===== config.mk =====
export PLATFORM = ihp-sg13g2
export DESIGN_NAME = load_writeback
export DESIGN_NICKNAME = d
export VERILOG_FILES = /design/src/rtl/load_writeback.sv
export SDC_FILE = /design/constraint.sdc
export NUM_CORES = 1
export LEC_CHECK = 0
export ABC_CLOCK_PERIOD_IN_PS = 1200
export BUFFER_PORTS_ARGS = -buffer_cell sg13g2_buf_4
export CAP_MARGIN = 40
export CORE_UTILIZATION = 45
export CTS_CLUSTER_SIZE = 7
export DETAILED_ROUTE_END_ITERATION = 6
export PLACE_DENSITY = 0.86
export SETUP_SLACK_MARGIN = 0.15
export SYNTH_ARGS = -nofsm -noshare
export SYNTH_HDL_FRONTEND = slang
export SYNTH_SLANG_ARGS = --single-unit

===== constraint.sdc =====
create_clock -name i_clk -period 1.2 [get_ports i_clk]
set_clock_uncertainty 0.1 [all_clocks]
set_input_delay 0 -clock i_clk [delete_from_list [all_inputs] [get_ports i_clk]]
set_output_delay 0 -clock i_clk [all_outputs]
set_load 0.02 [all_outputs]

===== src/rtl/load_writeback.sv =====
// load_writeback
//   Memory-load writeback stage that drives the register file's M write port.
//   It takes one load request, issues one word read to data memory and waits for
//   the response. It then presents the destination register ID and the loaded data
//   for exactly one cycle. At all other times o_dstM is 4'hF, which means "no write".
//   Only one load is in flight at a time. Misaligned addresses, illegal destination
//   IDs and memory timeouts abort the request with a one-cycle error pulse.
//
// Ports
//   i_clk          clock, all state updates on the rising edge
//   i_rst_n        asynchronous active-low reset
//   i_req_valid    load request present
//   o_req_ready    idle; a request is accepted on i_req_valid && o_req_ready
//   i_req_addr     byte address of the word to load
//   i_req_dst      destination register ID (legal 0..5)
//   o_mem_rd_en    one-cycle read strobe to data memory
//   o_mem_addr     read address, valid while o_mem_rd_en is high
//   i_mem_rdata    read data, sampled only while waiting with i_mem_rvalid high
//   i_mem_rvalid   read response valid
//   o_dstM         register file write ID, 4'hF = no write
//   o_valM         register file write data (holds its last value)
//   o_done         one-cycle pulse alongside a real o_dstM write
//   o_err          one-cycle pulse on an aborted request
//   o_err_code     01 misaligned, 10 bad dst, 11 timeout; held until the next error

module load_writeback #(
  parameter int ADDR_W  = 32,
  parameter int DATA_W  = 32,
  parameter int TIMEOUT = 255
) (
  input  logic              i_clk,
  input  logic              i_rst_n,
  input  logic              i_req_valid,
  output logic              o_req_ready,
  input  logic [ADDR_W-1:0] i_req_addr,
  input  logic [3:0]        i_req_dst,
  output logic              o_mem_rd_en,
  output logic [ADDR_W-1:0] o_mem_addr,
  input  logic [DATA_W-1:0] i_mem_rdata,
  input  logic              i_mem_rvalid,
  output logic [3:0]        o_dstM,
  output logic [DATA_W-1:0] o_valM,
  output logic              o_done,
  output logic              o_err,
  output logic [1:0]        o_err_code
);

  localparam logic [3:0] NO_WRITE = 4'hF;
  localparam logic [7:0] WAIT_LAST = 8'(TIMEOUT - 1);

  typedef enum logic [1:0] {
    S_IDLE,
    S_ISSUE,
    S_WAIT,
    S_WRITE
  } state_t;

  state_t            r_state,     w_stateNext;
  logic              r_reqReady,  w_reqReady;
  logic              r_memRdEn,   w_memRdEn;
  logic [ADDR_W-1:0] r_memAddr,   w_memAddr;
  logic [3:0]        r_dst,       w_dst;
  logic [3:0]        r_dstM,      w_dstM;
  logic [DATA_W-1:0] r_valM,      w_valM;
  logic              r_done,      w_done;
  logic              r_err,       w_err;
  logic [1:0]        r_errCode,   w_errCode;
  logic [7:0]        r_waitCnt,   w_waitCnt;

  // State and every output are registered so the register file sees clean,
  // glitch-free write controls.
  always_ff @(posedge i_clk or negedge i_rst_n) begin
    if (!i_rst_n) begin
      r_state    <= S_IDLE;
      r_reqReady <= 1'b1;
      r_memRdEn  <= 1'b0;
      r_memAddr  <= '0;
      r_dst      <= '0;
      r_dstM     <= NO_WRITE;
      r_valM     <= '0;
      r_done     <= 1'b0;
      r_err      <= 1'b0;
      r_errCode  <= 2'b00;
      r_waitCnt  <= '0;
    end else begin
      r_state    <= w_stateNext;
      r_reqReady <= w_reqReady;
      r_memRdEn  <= w_memRdEn;
      r_memAddr  <= w_memAddr;
      r_dst      <= w_dst;
      r_dstM     <= w_dstM;
      r_valM     <= w_valM;
      r_done     <= w_done;
      r_err      <= w_err;
      r_errCode  <= w_errCode;
      r_waitCnt  <= w_waitCnt;
    end
  end

  // Next-state and next-output logic. Pulses (rd_en, done, err) and dstM default
  // to their idle values so that each is asserted for a single cycle only.
  always_comb begin
    w_stateNext = r_state;
    w_reqReady  = r_reqReady;
    w_memRdEn   = 1'b0;
    w_memAddr   = r_memAddr;
    w_dst       = r_dst;
    w_dstM      = NO_WRITE;
    w_valM      = r_valM;
    w_done      = 1'b0;
    w_err       = 1'b0;
    w_errCode   = r_errCode;
    w_waitCnt   = r_waitCnt;

    case (r_state)
      S_IDLE: begin
        if (!r_reqReady) begin
          // The cycle after any accept (including rejected ones) is a dead cycle.
          w_reqReady = 1'b1;
        end else if (i_req_valid) begin
          w_reqReady = 1'b0;
          w_dst      = i_req_dst;
          // Misalignment is checked first so it wins over a bad destination.
          if (i_req_addr[1:0] != 2'b00) begin
            w_err     = 1'b1;
            w_errCode = 2'b01;
          end else if (i_req_dst > 4'd5) begin
            w_err     = 1'b1;
            w_errCode = 2'b10;
          end else begin
            w_stateNext = S_ISSUE;
            w_memRdEn   = 1'b1;
            w_memAddr   = i_req_addr;
          end
        end
      end

      S_ISSUE: begin
        w_waitCnt   = '0;
        w_stateNext = S_WAIT;
      end

      S_WAIT: begin
        w_waitCnt = r_waitCnt + 8'd1;
        // A response arriving on the last allowed cycle still completes the load.
        if (i_mem_rvalid) begin
          w_valM      = i_mem_rdata;
          w_dstM      = r_dst;
          w_done      = 1'b1;
          w_stateNext = S_WRITE;
        end else if (r_waitCnt == WAIT_LAST) begin
          w_err       = 1'b1;
          w_errCode   = 2'b11;
          w_reqReady  = 1'b1;
          w_stateNext = S_IDLE;
        end
      end

      S_WRITE: begin
        w_reqReady  = 1'b1;
        w_stateNext = S_IDLE;
      end

      default: begin
        w_stateNext = S_IDLE;
        w_reqReady  = 1'b1;
      end
    endcase
  end

  assign o_req_ready = r_reqReady;
  assign o_mem_rd_en = r_memRdEn;
  assign o_mem_addr  = r_memAddr;
  assign o_dstM      = r_dstM;
  assign o_valM      = r_valM;
  assign o_done      = r_done;
  assign o_err       = r_err;
  assign o_err_code  = r_errCode;

endmodule

==> flow_summary.toml, run 1 <==
[run_status]
outcome = "finished, violations left"
violations = "max-fanout violations"

[sta]
drv_fanout = 1
setup_violations = 0
fin_crit_sh = 0.919
tns_ns = 0
maxSlewViolCount = 0
max_freq_mhz = 907
tightest_slew_ns = 0.252
rsz0062_at_grt = "true"
min_period_ns = 1.10
relSlewSlack = 0.899
hold_viol_final = 0

[clocking]
clock_latency_ns = 0.33
cts_tree = "built"
cts.path.max_buffers = 2
htreeDepth = 4
clk_pin_slew_ns = 0.04
numCtsBuffers = 17
cts_sinks = 88
root_buffer = "buf_4"

[synthesis]
synthCells = 254
synth_nets = 326
synth_seq_cells = 88
synth_area_um2 = 6530
postSynthAreaPerCell_um2 = 25.7
ys.warnings.count = 1
synth.distinct_cells = 27
synth_seq_area_share = 0.660

[pwr]
total_power_w = 0.0119
power_leakage_nw = 347
internal_power_w = 0.00895
netSwitchingFraction = 0.249
comb_power_share = 0.321
ir_worst_vdd_mv = 21.5
switching_power_w = 0.00297
p_seq_frac = 0.529
pwr-share-clk = 0.150
power.density_nw_per_um2 = 1120

[floorplan]
core-area_um2 = 14100
die-area_um2 = 24200
io_pins = 146
dieHeight_um = 155
die_w_um = 155
start_util = 0.464
rows = 31
n_tap_cell = 0

[route]
vias = 2982
routedWlPerCell_um = 31.6
drc_errors = 0
metal2_length_um = 9700
routed_wl_um = 17000
dr_wl_metal3_um = 6850
detail-route-antenna-nets = 0
wl_metal4_um = 403
drtIter0Drc = 180
viasPerCell = 5.56
firstDrtPassIters = 4

[grt]
grt_usage = 0.0939
grt_start_max_net_pins = 17
grt_pass1_vias = 3157
antenna_found_initial = 0
grt_pass1_wl_um = 24600
overflow = 0

[critical_path]
required_ns = 1.31
critPathBufInv = 3
worst-setup-path-type = "reg -> reg"
crit_chain = "nand2b_2, nor3_2, nand2b_2, buf_8, buf_8, buf_16, mux2_1"
crit_family = "simple AND/OR/NAND/NOR gates"
start_kind = "flop"
cp_max_fo = 6
critical-path-slowest-cell = "dfrbpq_2"
critPathMaxStageDelay_ns = 0.18
end_kind = "flop"
arrival_ns = 1.21

[cells_and_area]
final_cell_mix = "153 x buf_4, 79 x dfrbpq_1, 72 x dlygate4sd3_1, 59 x mux2_1, 31 x buf_1"
nets = 602
antenna_cells = 0
syn2layout_area_growth_pct = 62.5
final_layout_size_suffix_gt1_frac = 0.392
layout.cells.most_common = "buf_4"

[place]
dp_hpwl_um = 11000
io_buffers = 145
globalplace.congestion = 0.567

[worst_hold_path]
hold_path_class = "in -> reg"

[run]
maxCapViolCount = 0
final cells by class:
class                      count  area [µm²]
multi-input combinational    141        1950
timing repair buffer         270        3840
inverter                      12        67.1
clock buffer                  17         392
fill                         482        3450
sequential                    88        4330
clock inverter                 8        43.5
kinds of logic (layout without fill, tap and decap cells):
kind of cell	Yosys count	count (layout)	share of synthesized area
multiplexers	66	66	0.185
flip-flops	88	88	0.660
AND/OR/NAND/NOR	51	51	0.0714
AO/OA/AOI/OAI	24	24	0.0350
buffers and inverters	25	307	0.0481
per-layer routing:
metal   share of wire  vias up  global-route usage
Metal5              0        -                   0
Metal1              -     1505                   -
Metal3           0.40       66               0.132
Metal2           0.57     1411               0.258
Metal4          0.024        0                   0
flip-flops by register name, indices dropped and copies added (netlist names):
name / count
o_done: 1
o_dstM: 4
o_err: 1
o_err_code: 2
o_mem_addr: 32
o_mem_rd_en: 1
o_req_ready: 1
o_valM: 32
r_dst: 4
r_state: 2
r_waitCnt: 8
Yosys cell counts, drive strengths merged:
library cell	instances	area (µm²)
dfrbpq	88	4310
nand3	3	27.2
a21oi	10	90.7
and2	5	45.4
nand2	13	94.3
inv	12	65.3
nor3	5	52.6
buf	13	249
mux2	66	1210
nor2b	1	9.07
a21o	2	25.4
o21ai	10	90.7
nor4	4	43.5
or2	3	27.2
nand2b	6	65.3
nor2	7	50.8
or3	2	27.2
nand3b	1	12.7
nand4	1	10.9
a22oi	2	21.7
metrics by stage:
step	std cells	util	worst slack, ns	hold slack (ns)	cell area [µm²]
detailed placement	423	0.616	0.0339	0.0948	8670
floorplan	254	-	0.0852	-0.00299	6540
CTS	529	0.746	0.117	0.122	10500
finish	536	0.755	0.0969	0.132	10600
global placement	423	0.616	0.0975	0.0943	8670
global route	536	0.755	0.0484	0.105	10600
path summary, 6_finish.rpt:
kind | end | cells past startpoint | start | slack [ns]
setup / recovery | o_mem_addr[27]$_DFFE_PN0P_ | 7 | o_req_ready$_DFFE_PN1P_ | 0.1
hold / removal | o_valM[5]$_DFFE_PN0P_ | 3 | i_mem_rdata[5] | 0.13
setup reg to reg | o_mem_addr[27]$_DFFE_PN0P_ | 7 | o_req_ready$_DFFE_PN1P_ | 0.1
hold reg to reg | o_dstM[0]$_DFF_PN1_ | 1 | r_dst[0]$_DFFE_PN0P_ | 0.16
max in group asynchronous | o_valM[25]$_DFFE_PN0P_ | 4 | i_rst_n | 0.27
min in group asynchronous | o_mem_addr[7]$_DFFE_PN0P_ | 2 | i_rst_n | 0.16
worst reg2reg max path, stage delays in order (launching register included):
cell and delay (ns):
dfrbpq_2 0.18, nand2b_2 0.12, nor3_2 0.11, nand2b_2 0.08, buf_8 0.10, buf_8 0.08
buf_16 0.07, mux2_1 0.14
timing repair:
item,in CTS,in global routing
gates resized for setup,23,17
hold buffers,72,0
setup buffers,9,7
gates cloned,0,0
pin swaps,3,6
endpoints found under the setup margin,75,80
endpoints found under the hold margin,90,0
power by group through the flow:
stage,clock [W],sequential (W),combinational [W]
finish,0.00178,0.00631,0.00383
global route,0.00192,0.00642,0.00405
CTS,0.00178,0.00628,0.00370
detailed placement,0,0.00629,0.00348
global placement,0,0.00625,0.00341
floorplan,0,0.00675,0.00113
(Power assumes the default switching activity.)
==> run 2, diff against run 1 <==
Settings changed: ABC_CLOCK_PERIOD_IN_PS 1200 to 1000.
Clock period 1.2 ns to 1 ns, I/O delays scaled along.
==> flow_summary.toml, run 2 (synthesized netlist as in run 1, its figures left out) <==
[clocking]
cts_hold_buf = 69
cts.path.max_buffers = 2
cts_sinks = 88
numCtsBuffers = 17
clock_latency_ns = 0.33
clk_pin_slew_ns = 0.04
cts_tree = "built"
htreeDepth = 4
root_buffer = "buf_4"

[critical_path]
required_ns = 1.11
worst-setup-path-type = "reg -> reg"
end_kind = "flop"
critical-path-slowest-cell = "dfrbpq_2"
crit_chain = "inv_4, nor2_2, nand2_2, buf_8, buf_16, mux2_1"
crit_family = "buffers and inverters"
cp_max_fo = 8
arrival_ns = 1.14
critPathMaxStageDelay_ns = 0.23
critPathBufInv = 3
start_kind = "flop"

[sta]
holdWs_ns = -0.0415
setup_slack_ns = -0.0274
min_period_ns = 1.03
maxSlewViolCount = 0
drv_fanout = 1
tightest_slew_ns = 0.233
relSlewSlack = 0.907
setup_violations = 51
tns_ns = -0.491
fin_crit_sh = 1.03
hold_viol_final = 3
max_freq_mhz = 973
rsz0062_at_grt = "true"

[route]
firstDrtPassIters = 4
drc_errors = 0
routed_wl_um = 16800
viasPerCell = 5.33
routedWlPerCell_um = 29.9
detail-route-antenna-nets = 0
vias = 3002
drtIter0Drc = 138

[place]
dp_hpwl_um = 11000
dp_cells = 431
io_buffers = 145
place_area_um2 = 8880
globalplace.congestion = 0.582

[floorplan]
start_util = 0.464
n_tap_cell = 0
io_pins = 146
rows = 31
core-area_um2 = 14100
die_w_um = 155
die-area_um2 = 24200
dieHeight_um = 155

[cells_and_area]
final_cell_count_no_fill = 563
layout.cells.most_common = "buf_4"
fin_area_um2 = 11400
final_cell_mix = "147 x buf_4, 81 x dfrbpq_1, 69 x dlygate4sd3_1, 59 x mux2_1, 43 x buf_1"
final_layout_size_suffix_gt1_frac = 0.432
antenna_cells = 0
final_util = 0.809
syn2layout_area_growth_pct = 74.1
nets = 622

[pwr]
power_leakage_nw = 314
power.density_nw_per_um2 = 1330
ir_worst_vdd_mv = 19.2

[grt]
antenna_found_initial = 0
overflow = 0
grt_usage = 0.0909
grt_start_max_net_pins = 17
grt_pass1_vias = 3190
grt_pass1_wl_um = 24300

[worst_hold_path]
hold_path_class = "in -> reg"

[run]
maxCapViolCount = 0

[run_status]
outcome = "finished, violations left"
violations = "negative hold slack, max-fanout violations, negative setup slack"
## run 2: changes by cell type in the layout (fill, tap and decap cells not counted), sizes merged
cell         previous run  this run
buf                   215       245
dlygate4sd3            72        69
## run 2: repair_timing
action | 4_1_cts | 5_1_grt
gates resized for setup | 37 | 43
setup buffers | 21 | 10
pin swaps | 9 | 14
endpoints found under the hold margin | 91 | 3
endpoints found under the setup margin | 85 | 89
## run 2: layout make-up
cell class,count,area (µm²)
Inverter,12,88.9
Timing Repair Buffer,290,4460
Fill cell,454,2690
Sequential cell,88,4320
Clock inverter,8,43.5
Clock buffer,24,443
Multi-Input combinational cell,141,2020
## run 2: final timing paths
| check | start | to | slack, ns | cells after the start |
|---|---|---|---|---|
| worst min-delay path | i_req_valid | r_state[0]$_DFFE_PN0P_ | -0.04 | 6 |
| worst max-delay path | r_state[1]$_DFFE_PN0P_ | o_valM[16]$_DFFE_PN0P_ | -0.03 | 6 |
| max in group asynchronous | i_rst_n | o_valM[12]$_DFFE_PN0P_ | 0.27 | 4 |
| worst max register to register | r_state[1]$_DFFE_PN0P_ | o_valM[16]$_DFFE_PN0P_ | -0.03 | 6 |
| min in group asynchronous | i_rst_n | o_mem_addr[5]$_DFFE_PN0P_ | 0.15 | 2 |
| worst min register to register | r_dst[3]$_DFFE_PN0P_ | o_dstM[3]$_DFF_PN1_ | 0.15 | 1 |
## run 2: metal layers
metal   up-vias  part of all wire  routed length [µm]  global-route usage
Metal1     1558                 -                   -                   -
Metal2     1398              0.59               10000               0.251
Metal3       46              0.39                6590               0.127
Metal4        0             0.015                 250                   0
Metal5        -                 0                   0                   0
## run 2: worst reg2reg max path, stage delays in order (launching register included)
cell and delay, ns:
dfrbpq_2 0.23, inv_4 0.05, nor2_2 0.08, nand2_2 0.10
buf_8 0.12, buf_16 0.09, mux2_1 0.14
## run 2: where the power goes
group / switching [W] / internal, W / total (W)
Clock: 0.000917 / 0.00131 / 0.00223
Combinational: 0.00217 / 0.00319 / 0.00536
Sequential: 0.000651 / 0.00690 / 0.00755
Total: 0.00374 / 0.0114 / 0.0151
## run 2: per-stage QoR
| stage | setup slack [ns] | power [W] |
|---|---|---|
| 3_5_place_dp | -0.114 | 0.0119 |
| 5_1_grt | -0.112 | 0.0157 |
| 2_1_floorplan | -0.114 | 0.00961 |
| 6_report | -0.0274 | 0.0151 |
| 3_3_place_gp | -0.0652 | 0.0117 |
| 4_1_cts | -0.0344 | 0.0146 |
==> run 3, diff against run 2 <==
Settings changed: CORE_UTILIZATION 45 to 46, CTS_BUF_LIST from default to sg13g2_buf_8, PLACE_DENSITY 0.86 to 0.87, RECOVER_POWER from default to 25.
==> flow_summary.toml, run 3 (synthesized netlist as in run 1, its figures left out) <==
[route]
viasPerCell = 5.78
detail-route-antenna-nets = 0
drc_errors = 0
vias = 3243
routedWlPerCell_um = 35.2
drtIter0Drc = 259
routed_wl_um = 19800
firstDrtPassIters = 4

[pwr]
switching_power_w = 0.00400
internal_power_w = 0.0113
pwr-share-clk = 0.146
power.density_nw_per_um2 = 1360
netSwitchingFraction = 0.261
p_seq_frac = 0.496
power_leakage_nw = 317
comb_power_share = 0.357
total_power_w = 0.0153
ir_worst_vdd_mv = 27.0

[cells_and_area]
layout.cells.most_common = "buf_4"
syn2layout_area_growth_pct = 72.6
final_cell_count_no_fill = 561
antenna_cells = 0
final_layout_size_suffix_gt1_frac = 0.421
nets = 621
final_cell_mix = "145 x buf_4, 81 x dfrbpq_1, 69 x dlygate4sd3_1, 59 x mux2_1, 42 x buf_1"

[sta]
fin_crit_sh = 1.11
setup_slack_ns = -0.106
hold_viol_final = 0
tightest_slew_ns = 0.273
max_freq_mhz = 904
tns_ns = -3.75
setup_violations = 72
drv_fanout = 1
maxSlewViolCount = 0
min_period_ns = 1.11
holdWs_ns = 0.0103
rsz0062_at_grt = "true"
relSlewSlack = 0.891

[worst_hold_path]
whs_path_depth = 5
min_from = "i_req_valid"
whs_endpoint = "r_state[0]$_DFFE_PN0P_"
hold_path_class = "in -> reg"

[clocking]
cts_sinks = 88
clock_latency_ns = 0.23
cts_tree = "built"
cts_hold_buf = 69
numCtsBuffers = 17
htreeDepth = 4
cts.path.max_buffers = 2
clk_pin_slew_ns = 0.03
root_buffer = "buf_8"

[grt]
overflow = 0
antenna_found_initial = 0
grt_start_max_net_pins = 17
grt_usage = 0.102
grt_pass1_vias = 3251
grt_pass1_wl_um = 26400

[run_status]
outcome = "finished, violations left"
violations = "max-fanout violations, negative setup slack"

[critical_path]
r2r_slack_ns = -0.11
arrival_ns = 1.10
required_ns = 0.99
rr_worst_depth = 6
start_kind = "flop"
cp_max_fo = 8
worst-setup-path-type = "reg -> reg"
regToRegEndpoint = "o_err_code[0]$_DFFE_PN0P_"
rr_startpoint = "o_req_ready$_DFFE_PN1P_"
end_kind = "flop"

[floorplan]
start_util = 0.470
die-area_um2 = 23800
dieHeight_um = 154
die_w_um = 154
n_tap_cell = 0
rows = 31
core-area_um2 = 13900
io_pins = 146

[place]
dp_cells = 436
post-place-ws_ns = -0.0528
io_buffers = 145
globalplace.congestion = 0.543
dp_hpwl_um = 11000

[run]
maxCapViolCount = 0
-- run 3: worst max-delay path by stage --
stage                                   startpoint                         end  slack [ns]  cells past startpoint
after floorplan            o_req_ready$_DFFE_PN1P_  o_mem_addr[10]$_DFFE_PN0P_       -0.11                      6
after global placement    r_waitCnt[4]$_DFFE_PN0P_     o_req_ready$_DFFE_PN1P_       0.008                      4
after detailed placement   o_req_ready$_DFFE_PN1P_   o_err_code[0]$_DFFE_PN0P_       -0.05                      5
after CTS                 r_waitCnt[3]$_DFFE_PN0P_   o_err_code[0]$_DFFE_PN0P_      -0.001                      4
after global routing       o_req_ready$_DFFE_PN1P_   o_err_code[0]$_DFFE_PN0P_       -0.17                      6
final                      o_req_ready$_DFFE_PN1P_   o_err_code[0]$_DFFE_PN0P_       -0.11                      6
-- run 3: area by class of cell --
type                            instances  area [µm²]
Inverter                               12        79.8
Clock buffer                           17         401
Sequential cell                        88        4320
Timing Repair Buffer                  289        4370
Clock inverter                         14        76.2
Fill cell                             387        2620
Multi-Input combinational cell        141        2020
-- run 3: worst max-delay path: stages, from the launching register on --
cell and delay [ns]:
dfrbpq_1 0.18, nand2b_2 0.12, nor3_2 0.13, buf_2 0.12, buf_8 0.08, a22oi_1 0.12
a22oi_1 0.11
-- run 3: through the flow --
step / util / instance area, µm²
after global placement: 0.641 / 8910
final: 0.811 / 11300
after CTS: 0.787 / 10900
after global routing: 0.811 / 11300
after floorplan: - / 6700
after detailed placement: 0.641 / 8910
-- run 3: power by group through the flow --
stage               clock network (W)  logic, W  registers (W)
floorplan                           0   0.00150        0.00811
global placement                    0   0.00420        0.00751
detailed placement                  0   0.00431        0.00754
CTS                           0.00222   0.00493        0.00751
global route                  0.00242   0.00574        0.00773
finish                        0.00225   0.00548        0.00762
-- run 3: layer usage --
layer,vias up,GRT usage,wire (µm)
Metal1,1559,-,-
Metal2,1550,0.290,11600
Metal3,132,0.136,7390
Metal4,2,0.00309,788
Metal5,-,0,18
-- run 3: repair_timing --
item	in CTS	in global routing
endpoints found under the hold margin	70	1
gates resized for setup	43	36
pin swaps	7	9
setup buffers	16	9
endpoints found under the setup margin	82	87
